===== config.mk =====
export PLATFORM = ihp-sg13g2
export DESIGN_NAME = digest_check
export DESIGN_NICKNAME = d
export VERILOG_FILES = /design/src/rtl/digest_pkg.sv /design/src/rtl/digest_check_idle_timer.sv /design/src/rtl/digest_check.sv
export SDC_FILE = /design/constraint.sdc
export NUM_CORES = 1
export LEC_CHECK = 0
export BUFFER_PORTS_ARGS = -buffer_cell sg13g2_buf_2
export CAP_MARGIN = 20
export CORE_UTILIZATION = 25
export CTS_CLUSTER_DIAMETER = 150
export DETAILED_ROUTE_END_ITERATION = 8
export MAX_ROUTING_LAYER = Metal4
export PLACE_DENSITY = 0.43
export SLEW_MARGIN = 40
export SYNTH_ARGS = -nofsm -noshare
export SYNTH_HDL_FRONTEND = slang
export SYNTH_HIERARCHICAL = 1
export SYNTH_SLANG_ARGS = --single-unit

===== constraint.sdc =====
create_clock -name clk -period 2.5 [get_ports clk]
set_input_delay 0.375 -clock clk [delete_from_list [all_inputs] [get_ports clk]]
set_output_delay 0.375 -clock clk [all_outputs]
set_load 0.01 [all_outputs]

===== src/rtl/digest_pkg.sv =====
// Shared definitions for the digest checker and its downstream consumers.
// The status codes are also used by the validity register's PASS check.
package digest_pkg;

  localparam int DEF_WORD_W    = 32;
  localparam int DEF_NUM_WORDS = 8;

  localparam logic [2:0] ST_IDLE    = 3'd0;
  localparam logic [2:0] ST_PASS    = 3'd1;
  localparam logic [2:0] ST_FAIL    = 3'd2;
  localparam logic [2:0] ST_BUSY    = 3'd3;
  localparam logic [2:0] ST_ERROR   = 3'd4;
  localparam logic [2:0] ST_TIMEOUT = 3'd5;

  typedef enum logic [1:0] {
    S_IDLE    = 2'd0,
    S_COMPARE = 2'd1,
    S_DONE    = 2'd2
  } state_t;

  // Word index width; a single-word digest still needs a 1-bit index.
  function automatic int idx_width(input int n);
    return (n > 1) ? $clog2(n) : 1;
  endfunction

endpackage


===== src/rtl/digest_check_idle_timer.sv =====
// Idle-cycle counter: counts enabled cycles since the last clear and flags
// the cycle in which the count reaches TIMEOUT-1 while still enabled.
module idle_timer #(
  parameter int TIMEOUT = 1024
) (
  input  logic clk,
  input  logic reset,
  input  logic clear,
  input  logic enable,
  output logic expire
);

  localparam int CNT_W = $clog2(TIMEOUT);
  localparam logic [CNT_W-1:0] LIMIT = CNT_W'(TIMEOUT - 1);

  logic [CNT_W-1:0] count;

  // Count idle cycles; clear has priority so an accept restarts the window.
  always_ff @(posedge clk) begin
    if (reset || clear) begin
      count <= '0;
    end else if (enable) begin
      count <= count + CNT_W'(1);
    end
  end

  assign expire = enable && !clear && (count == LIMIT);

endmodule


===== src/rtl/digest_check.sv =====
// Streams a hash core's digest word by word, compares it against an expected
// digest captured at start, and holds a 3-bit result code until the next run.
module digest_check
  import digest_pkg::*;
#(
  parameter int  WORD_W    = DEF_WORD_W,
  parameter int  NUM_WORDS = DEF_NUM_WORDS,
  parameter int  TIMEOUT   = 1024,
  localparam int IDX_W     = idx_width(NUM_WORDS)
) (
  input  logic                        clk,
  input  logic                        reset,
  input  logic                        start,
  input  logic [WORD_W*NUM_WORDS-1:0] exp_digest,
  input  logic                        in_valid,
  input  logic [WORD_W-1:0]           in_data,
  input  logic                        in_last,
  output logic                        in_ready,
  output logic [2:0]                  status,
  output logic [IDX_W-1:0]            mismatch_idx,
  output logic                        done
);

  localparam logic [IDX_W-1:0] LAST_IDX = IDX_W'(NUM_WORDS - 1);

  state_t            state;
  logic [WORD_W-1:0] exp_words [NUM_WORDS];
  logic [IDX_W-1:0]  idx;
  logic              mismatch_flag;

  logic accept;
  logic word_mismatch;
  logic final_word;
  logic timer_clear;
  logic timer_enable;
  logic timer_expire;

  assign accept        = in_valid && in_ready;
  assign word_mismatch = (in_data != exp_words[idx]);
  assign final_word    = in_last || (idx == LAST_IDX);

  // The idle window only runs while waiting for a word in COMPARE.
  assign timer_clear  = !in_ready || accept || start;
  assign timer_enable = in_ready && !in_valid;

  idle_timer #(
    .TIMEOUT(TIMEOUT)
  ) u_idle_timer (
    .clk   (clk),
    .reset (reset),
    .clear (timer_clear),
    .enable(timer_enable),
    .expire(timer_expire)
  );

  // Control FSM: start (re)arms a comparison from any state, accepted words
  // are checked against the captured digest, and the run ends on the final
  // word, a length violation, or an idle timeout.
  always_ff @(posedge clk) begin
    if (reset) begin
      state         <= S_IDLE;
      status        <= ST_IDLE;
      in_ready      <= 1'b0;
      done          <= 1'b0;
      mismatch_idx  <= '0;
      idx           <= '0;
      mismatch_flag <= 1'b0;
      for (int i = 0; i < NUM_WORDS; i++) begin
        exp_words[i] <= '0;
      end
    end else begin
      done <= 1'b0;
      if (start) begin
        for (int i = 0; i < NUM_WORDS; i++) begin
          exp_words[i] <= exp_digest[i*WORD_W +: WORD_W];
        end
        idx           <= '0;
        mismatch_flag <= 1'b0;
        mismatch_idx  <= '0;
        status        <= ST_BUSY;
        in_ready      <= 1'b1;
        state         <= S_COMPARE;
      end else if (state == S_COMPARE) begin
        if (accept) begin
          if (word_mismatch && !mismatch_flag) begin
            mismatch_flag <= 1'b1;
            mismatch_idx  <= idx;
          end
          if (final_word) begin
            state    <= S_DONE;
            in_ready <= 1'b0;
            done     <= 1'b1;
            if (in_last && (idx == LAST_IDX)) begin
              status <= (mismatch_flag || word_mismatch) ? ST_FAIL : ST_PASS;
            end else begin
              status <= ST_ERROR;
            end
          end else begin
            idx <= idx + IDX_W'(1);
          end
        end else if (timer_expire) begin
          state    <= S_DONE;
          in_ready <= 1'b0;
          done     <= 1'b1;
          status   <= ST_TIMEOUT;
        end
      end
    end
  end

endmodule


==> results of run 1 <==
[worst max path at each step]
stage,from,to,slack [ns],depth (start not counted)
after floorplan,in_valid,status[1],0.71,12
after global placement,flop,status[0],0.18,10
after detailed placement,flop,status[0],0.17,10
after CTS,flop,status[0],0.13,10
after global routing,flop,status[0],0.01,8
final,flop,status[0],0.31,8
[power breakdown]
| part | internal, mW | switching (mW) |
|---|---|---|
| Clock | 2.91 | 1.48 |
| Combinational | 0.381 | 0.387 |
| Sequential | 6.36 | 0.0946 |
[layer usage]
layer / vias to the layer above / part of all wire [%]
Metal2: 5044 / 42
Metal4: 0 / 0.28
Metal3: 40 / 58
Metal1: 6214 / -
Metal5: - / 0
[final cells by class]
| class | count | area share [%] |
|---|---|---|
| flip-flops and latches | 282 | 41.1 |
| multi-input cells | 1027 | 33.6 |
| repair buffers | 473 | 12.3 |
| clock buffers | 50 | 6.75 |
| tie cells | 282 | 6.09 |
| inverters | 6 | 0.0972 |
| diodes | 1 | 0.0162 |
[tightest hold or removal path: stages]
cell and delay (ns):
sg13g2_buf_2 0.06, sg13g2_nand2_1 0.03, sg13g2_a21oi_1 0.05
[repair_timing]
action | 4_1_cts | 5_1_grt
setup buffers | 0 | 0
endpoints found under the hold margin | 0 | 0
setup endpoints to repair | 0 | 1
[layout by cell type, fill, tap and decap left out, types with 3 or more instances in the layout]
cell type        count
sg13g2_buf_2       313
sg13g2_dfrbpq_1    282
sg13g2_tiehi       282
sg13g2_a21oi_1     263
sg13g2_nand2_1     259
sg13g2_nand2b_1    257
sg13g2_buf_1       150
sg13g2_mux2_1       85
sg13g2_buf_16       50
sg13g2_mux4_1       48
sg13g2_xnor2_1      34
sg13g2_nor2_1       18
sg13g2_nand4_1      13
sg13g2_and2_1       12
sg13g2_buf_8         7
sg13g2_inv_1         6
sg13g2_o21ai_1       6
sg13g2_nand3_1       4
sg13g2_nor3_1        4
sg13g2_nand3b_1      4
sg13g2_nor2b_1       3
sg13g2_buf_4         3
[cells by family after synthesis]
logic type,count (synthesis),share of synthesized area (%)
flip-flops,282,51.8
AO/OA/AOI/OAI,273,9.35
multiplexers,135,12.8
XOR/XNOR,36,1.96
AND/OR/NAND/NOR,583,18.3
buffers and inverters,117,5.75
other,2,0.0544
[metrics by stage]
stage                     area [sq um]  instances  total power, mW
after floorplan                  28700       1708             6.90
after global placement           31300       2070             7.29
after detailed placement         31300       2070             7.28
after CTS                        33600       2120             11.7
after global routing             33600       2121             12.0
final                            33600       2121             11.6
[registers in the layout, indices dropped and copies added, names as in the netlist, named ones only]
register / count
idx: 3
state: 2
done: 1
mismatch_flag: 1
mismatch_idx: 3
exp_words: 256
u_idle_timer/count: 10
status: 3
==> results summary, run 1 <==
The leading cell type by number of instances after synthesis is sg13g2_dfrbpq_1. In the routed layout, each cell is associated on average with a via count of 5.33. The portion of the clock cycle consumed by the worst path in the final layout is 87.7%. The run finished with clean final reports. For hold timing, the worst endpoint is exp_words[5][11]. The Yosys step of the flow raised 4 warnings.

The delay of the slowest cell on the worst path is 0.34 ns. The post-route worst setup slack came out at 0.307 ns. The post-synthesis cell count is 1428. Setup repair after global routing left no endpoint under its margin. The critical path required time is 2.64 ns. The die span in y came out at 362 microns.

The number of design rule violations left after detail routing came out at 0. The CTS tree is done. The number of global-route vias before repair was 13100. The detail-routed net length per standard cell is 32.5 microns.

No sink is reached through more buffers than the 3 on the longest clock path. The signal on the critical path passes through buf_4 > buf_1 > mux4_1 > xnor2_1 > nand4_1 > nor4_2 > nand4_1 > a221oi_1. The number of failing hold endpoints at the final stage is 0. Tap insertion was completed with 0 tapcells. The share of final-layout standard cells stronger than drive strength 1 is 17.9%. The number of buffers and inverters on the critical path came out at 2.

The first detailed-routing pass took 4 iterations. The slowest stage cell on the critical path is sg13g2_dfrbpq_1. The clock transition at the registers of the reported paths came out at 0.03 ns. STA classifies the critical path endpoint as a flop. The cell leakage power came out at 4680 nW. By area the synthesized netlist is led by sg13g2_dfrbpq_1, sg13g2_a21oi_1, sg13g2_nand2b_1. The number of sinks driven by the clock tree is 282. The number of core rows came out at 86. The slew at the pin with the worst max-slew slack is 0.319 ns.

The post-route Metal2 wirelength came out at 28700 microns. In the final layout, the multi-input gates occupy 11300 sq um. The cts-stage hold buffer count came out at 0. The worst setup path is of the reg -> reg kind. The CTS buffer count is 45. Global routing used 9.43% of the available tracks. The width of the chip came out at 362 microns. The most crowded layer after global routing is Metal3.

The latest clock arrival within the worst-skew pair came out at 0.28 ns. The iteration-0 DRC count of the detailed router came out at 441. The core occupancy in the finished layout came out at 31.7%. The sequential-to-total area share from yosys stat is 51.8%. The tool flagged a number of max-cap violations equal to 0. In this run the most critical hold path is launched from exp_digest[171]. The quantity of I/O buffers inserted on ports is 300. The number of max-fanout violations in the final report is 0.

In this run the critical register-to-register path is captured at status[0]. Timing would allow up to 456 MHz. Final hold analysis gives a worst-case slack of 0.267 ns.

The net count of the finished layout is 2410. The Metal4 track demand over resource in global routing came out at 0%. The global-route wire length before repair is 99000 microns. The count of nets left with antenna violations once routing finished came out at 0.

The count of cells resized by post-cts repair came out at 0. The worst path arrival time is 2.33 ns. The number of antenna violations at the first check in global routing is 1. The average size of a mapped cell came out at 18.7 sq um. The remaining global-route overflow is 0. The total of fill cells in the finished design is 7034. The cell family contributing the most delay on the critical path is simple AND/OR/NAND/NOR gates. The nature of the critical path startpoint is a flop.

The starting density of the core came out at 25.2%. Detailed routing inserted a total of 11300 vias. The area taken by flip-flops and latches is 13800 sq um. The cell seen most often among critical-path stages is sg13g2_nand4_1. For this block, the routed nets add up to 69000 microns of wire. The wire length on Metal3 is 40100 microns. The number of cells on the worst reg-to-reg path is 8. In this run, synthesis produced a sequential element count of 282.

In this run the tightest slew margin relative to its limit is 87.3%. The clock tree skew after final layout came out at 0.00674 ns. The distinct cell type count after synthesis came out at 32. The count of H-tree levels built during CTS came out at 3.

The Metal2 track utilization from global routing is 12.6%. By count the netlist is led by sg13g2_dfrbpq_1, sg13g2_a21oi_1, sg13g2_nand2_1. The worst-case IR drop observed on VDD is 5.23 mV. Among all flip-flop cells after synthesis, the most frequent one is sg13g2_dfrbpq_1. Compared with the post-synthesis result, the final layout area differs by 26.0%. The area share of the leading cell type in the synthesized netlist came out at 51.8%. The floorplan step defined a die boundary enclosing 131000 sq um. The worst setup slack before clock tree synthesis is 0.169 ns.

The placed wire-length estimate came out at 57700 microns. The pin count of the biggest net entering global routing came out at 9. The Metal3 demand-to-capacity share in global routing came out at 14.4%. The dominant cell type by area after synthesis is sg13g2_dfrbpq_1. The count of final max-slew check failures came out at 0. After floorplanning, the core was sized to cover 106000 sq um. The final weighted congestion in routability-driven placement is 0.703. The post-route setup TNS is 0 ns.

The number of cells on the worst hold path is 3. The CTS root buffer is sg13g2_buf_16. The Metal4 routed wirelength is 190 microns. The post-route minimum period is 2.19 ns. The minimum setup slack among reg-to-reg paths is 0.31 ns.

The maximum net fanout on the critical path is 8. Dividing total power by cell area gives a power density of 346 nW/um^2. The number of endpoints failing setup at the final stage came out at 0. The cell area after synthesis is 26700 sq um. During I/O placement, the number of pins put on the boundary was 301.

The path class of the tightest hold or removal check is in -> reg.
No activity file was read; power rests on OpenSTA's default activity.
==> run 2, diff against run 1 <==
--- a/config.mk
+++ b/config.mk
@@ -12,6 +12,7 @@
 export DETAILED_ROUTE_END_ITERATION = 8
 export MAX_ROUTING_LAYER = Metal4
 export PLACE_DENSITY = 0.43
+export REMOVE_ABC_BUFFERS = 1
 export SLEW_MARGIN = 40
 export SYNTH_ARGS = -nofsm -noshare
 export SYNTH_HDL_FRONTEND = slang
==> run 2 against run 1 <==
  * Clock-buffer cell count is the same
  * Setup slack improved by 0.010 ns
  * Sequential power hardly changed
  * Register-to-register slack barely moved
  * First-iteration DRC count fell by 32%
  * Clock skew rose by 0.0019 ns
  * Final cell count about the same
  * Global-route usage fell by 0.44 points
  * Routed wire length down 5.0%
  * Design area is 0.11% lower
  * Maximum frequency is 0.46% higher
  * Non-clock buffer count is 2 higher
  * Critical path type unchanged
==> results summary, run 2 (synthesis gave the netlist of run 1 again) <==
The cell seen most often among critical-path stages is sg13g2_nand4_1 (unchanged). The CTS tree is done (unchanged). The commonest non-fill, non-tap cell in the layout is sg13g2_buf_2 (unchanged). The number of sinks driven by the clock tree is 282 (unchanged). The worst IR drop on VDD came out at 3.45 mV (was 5.23 mV). The number of core rows came out at 86 (unchanged).

The slew at the pin with the worst max-slew slack is 0.295 ns (was 0.319 ns). The total core area is 106000 sq um (unchanged). The most flop-heavy register is exp_words (unchanged). The remaining global-route overflow was 0 (unchanged). The share of final-layout standard cells stronger than drive strength 1 is 17.9% (about the same). The starting density of the core is 25.2% (unchanged). The quantity of I/O buffers inserted on ports is 300 (unchanged). The final instance count without filler cells came out at 2122 (was 2121). The global-route usage over all layers is 8.99% (was 9.43%). The post-route minimum period is 2.18 ns (was 2.19 ns). The post-route worst setup slack is 0.318 ns (was 0.307 ns). The post-route Metal2 wirelength came out at 27700 microns (was 28700 microns). The pin count of the biggest net entering global routing came out at 9 (unchanged). The synthesis-to-finish area growth is 25.9% (was 26.0%). The die span in y is 362 microns (unchanged). The delay of the slowest cell on the worst path is 0.30 ns (was 0.34 ns). The detailed-router iteration count before antenna repair came out at 5 (was 4).

The startpoint-to-endpoint class of the critical path is reg -> reg (unchanged). The final wirelength came out at 65500 microns (was 69000 microns). The fmax is 458 MHz (was 456 MHz).

The detail-routed net length per standard cell came out at 30.9 microns (was 32.5 microns). Setup repair after global routing missed its margin: no (unchanged). The placed cell count came out at 2071 (was 2070). The slowest stage cell on the critical path was sg13g2_mux4_1 (was sg13g2_dfrbpq_1).

The critical path required time came out at 2.64 ns (about the same). Most frequent cells in the layout: sg13g2_buf_2, sg13g2_dfrbpq_1, sg13g2_tiehi (unchanged). The worst hold slack across all endpoints came out at 0.269 ns (was 0.267 ns). The well tap count came out at 0 (unchanged). The path type of the worst min-delay path was in -> reg (unchanged).

Registers with the highest flip-flop counts: exp_words: 256 flops, u_idle_timer/count: 10 flops (unchanged). The worst setup slack before clock tree synthesis is 0.0970 ns (was 0.169 ns). The die area came out at 131000 sq um (unchanged). The number of endpoints failing setup at the final stage was 0 (unchanged). Cells along the critical path: buf_4 > buf_2 > buf_1 > mux4_1 > mux2_1 > xnor2_1 > nand4_1 > nor4_2 > nand4_1 > a221oi_1 (was buf_4 > buf_1 > mux4_1 > xnor2_1 > nand4_1 > nor4_2 > nand4_1 > a221oi_1). The CTS root buffer is sg13g2_buf_16 (unchanged). The residual antenna-violating net count after detailed routing was 0 (unchanged). The placed wire-length estimate is 53900 microns (was 57700 microns).

The number of buffers and inverters on the critical path was 3 (was 2). The antenna diode count was 0 (was 1). The CTS buffer count is 45 (unchanged). The worst path arrival time is 2.32 ns (was 2.33 ns). The clock tree skew after final layout came out at 0.00867 ns (was 0.00674 ns). The latest clock arrival within the worst-skew pair is 0.28 ns (about the same). The post-route setup TNS is 0 ns (unchanged). The wire length on Metal3 is 37800 microns (was 40100 microns). The Metal4 routed wirelength came out at 51 microns (was 190 microns).

Result of the run: complete, no violations (unchanged). The power per standard cell area was 345 nW/um^2 (was 346 nW/um^2). The global-route wire length before repair came out at 95700 microns (was 99000 microns). The number of antenna violations at the first check in global routing came out at 0 (was 1).

The count of final max-slew check failures was 0 (unchanged). The number of I/O pins came out at 301 (unchanged). The number of nets in the layout is 2412 (was 2410). The element type at the critical path end is a flop (unchanged).

The normalized max-slew margin is 88.2% (was 87.3%). The cell leakage power came out at 4680 nW (about the same). The number of vias per cell after detailed routing came out at 5.28 (was 5.33). The detailed-route via count came out at 11200 (was 11300).

The width of the chip came out at 362 microns (unchanged). The number of failing hold endpoints at the final stage is 0 (unchanged). The maximum net fanout on the critical path was 7 (was 8).

The clock tree buffer depth is 3 (unchanged). The number of max-fanout violations in the final report came out at 0 (unchanged). The number of flip-flops in the largest register is 256 (unchanged). The portion of the clock cycle consumed by the worst path in the final layout is 87.3% (was 87.7%).

The final weighted congestion in routability-driven placement is 0.694 (was 0.703). The cell type group with the largest total delay on the critical path is simple AND/OR/NAND/NOR gates (unchanged). The clock transition at the registers of the reported paths came out at 0.03 ns (about the same). The iteration-0 DRC count of the detailed router is 299 (was 441). The max-cap check violation count is 0 (unchanged). The nature of the critical path startpoint is a flop (unchanged). The number of global-route vias before repair is 12900 (was 13100). The count of H-tree levels built during CTS is 3 (unchanged). The number of design rule violations left after detail routing is 0 (unchanged).
run 2: layout make-up:
type	instances	area, sq um
inverters	6	32.7
multi-input cells	1027	11300
clock buffers	50	2270
tie cells	282	2050
repair buffers	475	4110
flip-flops and latches	282	13800
fillers	7050	72400
run 2: worst paths after layout:
check	from	endpoint	slack, ns	cells after the start
worst max-delay path	flop	status[0]	0.32	10
worst min-delay path	exp_digest[163]	exp_words[5][3]	0.27	3
worst max register to register	flop	status[0]	0.32	10
worst min register to register	exp_words[6][1]	exp_words[6][1]	0.30	2
run 2: power by group:
part	total, mW	internal [mW]	switching, mW
clock network	4.39	2.91	1.48
registers	6.44	6.36	0.0805
logic	0.754	0.380	0.374
total	11.6	9.65	1.93
run 2: metrics by stage:
step | power [mW] | instance area [sq um] | utilization, %
2_1_floorplan | 6.81 | 27200 | -
3_3_place_gp | 7.26 | 31300 | 29.5
3_5_place_dp | 7.25 | 31300 | 29.5
4_1_cts | 11.7 | 33600 | 31.7
5_1_grt | 12.0 | 33600 | 31.7
6_report | 11.6 | 33600 | 31.7
run 2: repair_timing:
action	4_1_cts	5_1_grt
resized for setup	0	0
hold buffers	0	0
setup endpoints to repair	0	4
setup buffers	0	1
run 2: metal layers:
| layer | up-vias | part of all wire (%) | GRT usage [%] |
|---|---|---|---|
| Metal1 | 6213 | - | - |
| Metal2 | 4972 | 42 | 12.0 |
| Metal3 | 18 | 58 | 13.7 |
| Metal4 | 0 | 0.078 | 0 |
| Metal5 | - | 0 | - |
run 2: worst min-delay path, delay by kind of cell:
kind,cells,cell delay [ns]
compound gates,1,0.05
simple gates,1,0.03
buf+inv,1,0.06
==> run 3, diff against run 2 <==
--- a/config.mk
+++ b/config.mk
@@ -7,6 +7,7 @@
 export LEC_CHECK = 0
 export BUFFER_PORTS_ARGS = -buffer_cell sg13g2_buf_2
 export CAP_MARGIN = 20
+export CORE_ASPECT_RATIO = 1.4
 export CORE_UTILIZATION = 25
 export CTS_CLUSTER_DIAMETER = 150
 export DETAILED_ROUTE_END_ITERATION = 8
==> run 3 against run 2 <==
  * Register-to-register slack about the same
  * Highest routed layer unchanged
  * Worst hold slack lost 0.00085 ns
  * Routed wire length is 1.8% lower
  * Final cell count is 0.42% lower
  * Critical path depth is the same
==> results summary, run 3 (synthesis gave the netlist of run 1 again) <==
The Metal4 routed wirelength is 249 microns (was 51 microns). The die area came out at 131000 sq um (about the same). The CTS root buffer was sg13g2_buf_16 (unchanged). The starting density of the core was 25.4% (was 25.2%). The fmax came out at 459 MHz (was 458 MHz). The post-route minimum period came to 2.18 ns (about the same). The count of final max-slew check failures came out at 0 (unchanged). The number of flip-flops in the largest register is 256 (unchanged). The wire length on Metal3 was 31700 microns (was 37800 microns). The post-route Metal2 wirelength came out at 32400 microns (was 27700 microns). The core occupancy in the finished layout came to 31.9% (was 31.7%).

The detail-routed net length per standard cell is 30.5 microns (was 30.9 microns). The startpoint-to-endpoint class of the critical path is reg -> reg (unchanged). The detailed-route via count is 11200 (about the same). The CTS tree is done (unchanged).

The normalized max-slew margin is 86.5% (was 88.2%). The placed wire-length estimate came out at 52800 microns (was 53900 microns). The final design instance area without fill came out at 33500 sq um (was 33600 sq um). The maximum net fanout on the critical path came out at 7 (unchanged). The count of cells resized by post-cts repair was 0 (unchanged). The die span in y is 421 microns (was 362 microns). The total of fill cells in the finished design is 7035 (was 7050). The path type of the worst min-delay path is in -> reg (unchanged). The cell area after placement came out at 31200 sq um (was 31300 sq um). The quantity of I/O buffers inserted on ports came out at 300 (unchanged). The number of core rows is 101 (was 86). The share of final-layout standard cells stronger than drive strength 1 is 18.1% (was 17.9%). The final weighted congestion in routability-driven placement came out at 0.691 (was 0.694). The residual antenna-violating net count after detailed routing came out at 0 (unchanged). The post-route setup TNS came out at 0 ns (unchanged).

The pin count of the biggest net entering global routing is 9 (unchanged). The portion of the clock cycle consumed by the worst path in the final layout came out at 87.1% (was 87.3%). The number of design rule violations left after detail routing came out at 0 (unchanged). The global-route wire length before repair is 93600 microns (was 95700 microns). The max-cap check violation count is 0 (unchanged). The number of vias per cell after detailed routing came to 5.31 (was 5.28).

The number of antenna violations at the first check in global routing came out at 0 (unchanged). The nature of the critical path startpoint was a flop (unchanged). The number of max-fanout violations in the final report is 0 (unchanged). The critical path required time came to 2.64 ns (about the same). The remaining global-route overflow is 0 (unchanged). The minimum setup slack among reg-to-reg paths is 0.32 ns (about the same). The slew at the pin with the worst max-slew slack is 0.339 ns (was 0.295 ns). The worst IR drop on VDD came out at 14.1 mV (was 3.45 mV).

Setup repair after global routing missed its margin: no (unchanged). The well tap count is 0 (unchanged). The number of global-route vias before repair is 12600 (was 12900). Most frequent cells in the layout: sg13g2_buf_2, sg13g2_dfrbpq_1, sg13g2_tiehi (unchanged). The number of sinks driven by the clock tree is 282 (unchanged). The element type at the critical path end was a flop (unchanged). Result of the run: complete, no violations (unchanged). Registers with the highest flip-flop counts: exp_words: 256 flops, u_idle_timer/count: 10 flops (unchanged).

The clock transition at the registers of the reported paths is 0.03 ns (about the same). The number of nets in the layout came out at 2403 (was 2412). The most flop-heavy register is exp_words (unchanged).

The commonest non-fill, non-tap cell in the layout is sg13g2_buf_2 (unchanged). The buffer count from post-CTS setup fixing came to 0 (unchanged). The clock tree skew after final layout came out at 0.00974 ns (was 0.00867 ns).

The worst hold slack across all endpoints came to 0.269 ns (about the same). The final wirelength came out at 64400 microns (was 65500 microns). The antenna diode count is 0 (unchanged). The detailed-router iteration count before antenna repair was 4 (was 5).

The global-route usage over all layers is 8.80% (was 8.99%). The cts-stage hold buffer count is 0 (unchanged). The synthesis-to-finish area growth is 25.7% (was 25.9%). The total core area came out at 105000 sq um (was 106000 sq um). The count of H-tree levels built during CTS came out at 3 (unchanged). The cell leakage power came out at 4620 nW (was 4680 nW). The width of the chip came out at 311 microns (was 362 microns). The number of failing hold endpoints at the final stage is 0 (unchanged). The iteration-0 DRC count of the detailed router is 378 (was 299). The power per standard cell area came out at 345 nW/um^2 (about the same).

The worst path arrival time came to 2.31 ns (was 2.32 ns). The latest clock arrival within the worst-skew pair is 0.28 ns (about the same). The number of I/O pins came out at 301 (unchanged). The clock tree buffer depth came out at 3 (unchanged). The number of endpoints failing setup at the final stage is 0 (unchanged). The overall power came to 11.6 mW (about the same). The CTS buffer count came to 45 (unchanged).
run 3: cell types whose count changed in the layout (fill, tap and decap cells not counted):
cell	before	now
sg13g2_buf_8	2	4
sg13g2_buf_4	8	3
sg13g2_buf_1	152	141
sg13g2_buf_2	313	318
run 3: final cells by class:
type	count	area, sq um	area share [%]
Timing Repair Buffer	466	4050	12.1
Inverter	6	32.7	0.0974
Sequential cell	282	13800	41.2
Clock buffer	50	2270	6.77
Tie cell	282	2050	6.11
Multi-Input combinational cell	1027	11300	33.7
run 3: final timing paths:
check	startpoint	endpoint	cells past startpoint
setup / recovery	flop	status[0]	10
hold reg to reg	exp_words[5][21]	exp_words[5][21]	2
hold / removal	exp_digest[160]	exp_words[5][0]	3
setup reg to reg	flop	status[0]	10
run 3: power breakdown:
part	internal, mW	switching, mW	total [mW]
Combinational	0.378	0.367	0.745
Clock	2.91	1.47	4.38
Sequential	6.36	0.0849	6.45
Total	9.65	1.92	11.6
run 3: worst max-delay path, stage by stage (launching register included):
cell             delay [ns]
sg13g2_dfrbpq_1        0.24
sg13g2_buf_2           0.21
sg13g2_buf_1           0.23
sg13g2_mux4_1          0.27
sg13g2_mux2_1          0.17
sg13g2_xnor2_1         0.10
sg13g2_nand4_1         0.24
sg13g2_nor4_2          0.20
sg13g2_buf_8           0.12
sg13g2_nand4_1         0.10
sg13g2_a221oi_1        0.16
run 3: layer usage:
metal / vias up / part of all wire, % / track usage (%)
Metal1: 6203 / - / -
Metal3: 48 / 49 / 11.3
Metal5: - / 0 / -
Metal2: 4973 / 50 / 14.4
Metal4: 0 / 0.39 / 0
run 3: through the flow:
stage,setup WS [ns],std cells
final,0.322,2113
after global placement,0.232,2062
after detailed placement,0.154,2062
after floorplan,-0.440,1597
after CTS,0.135,2112
after global routing,0.0805,2113
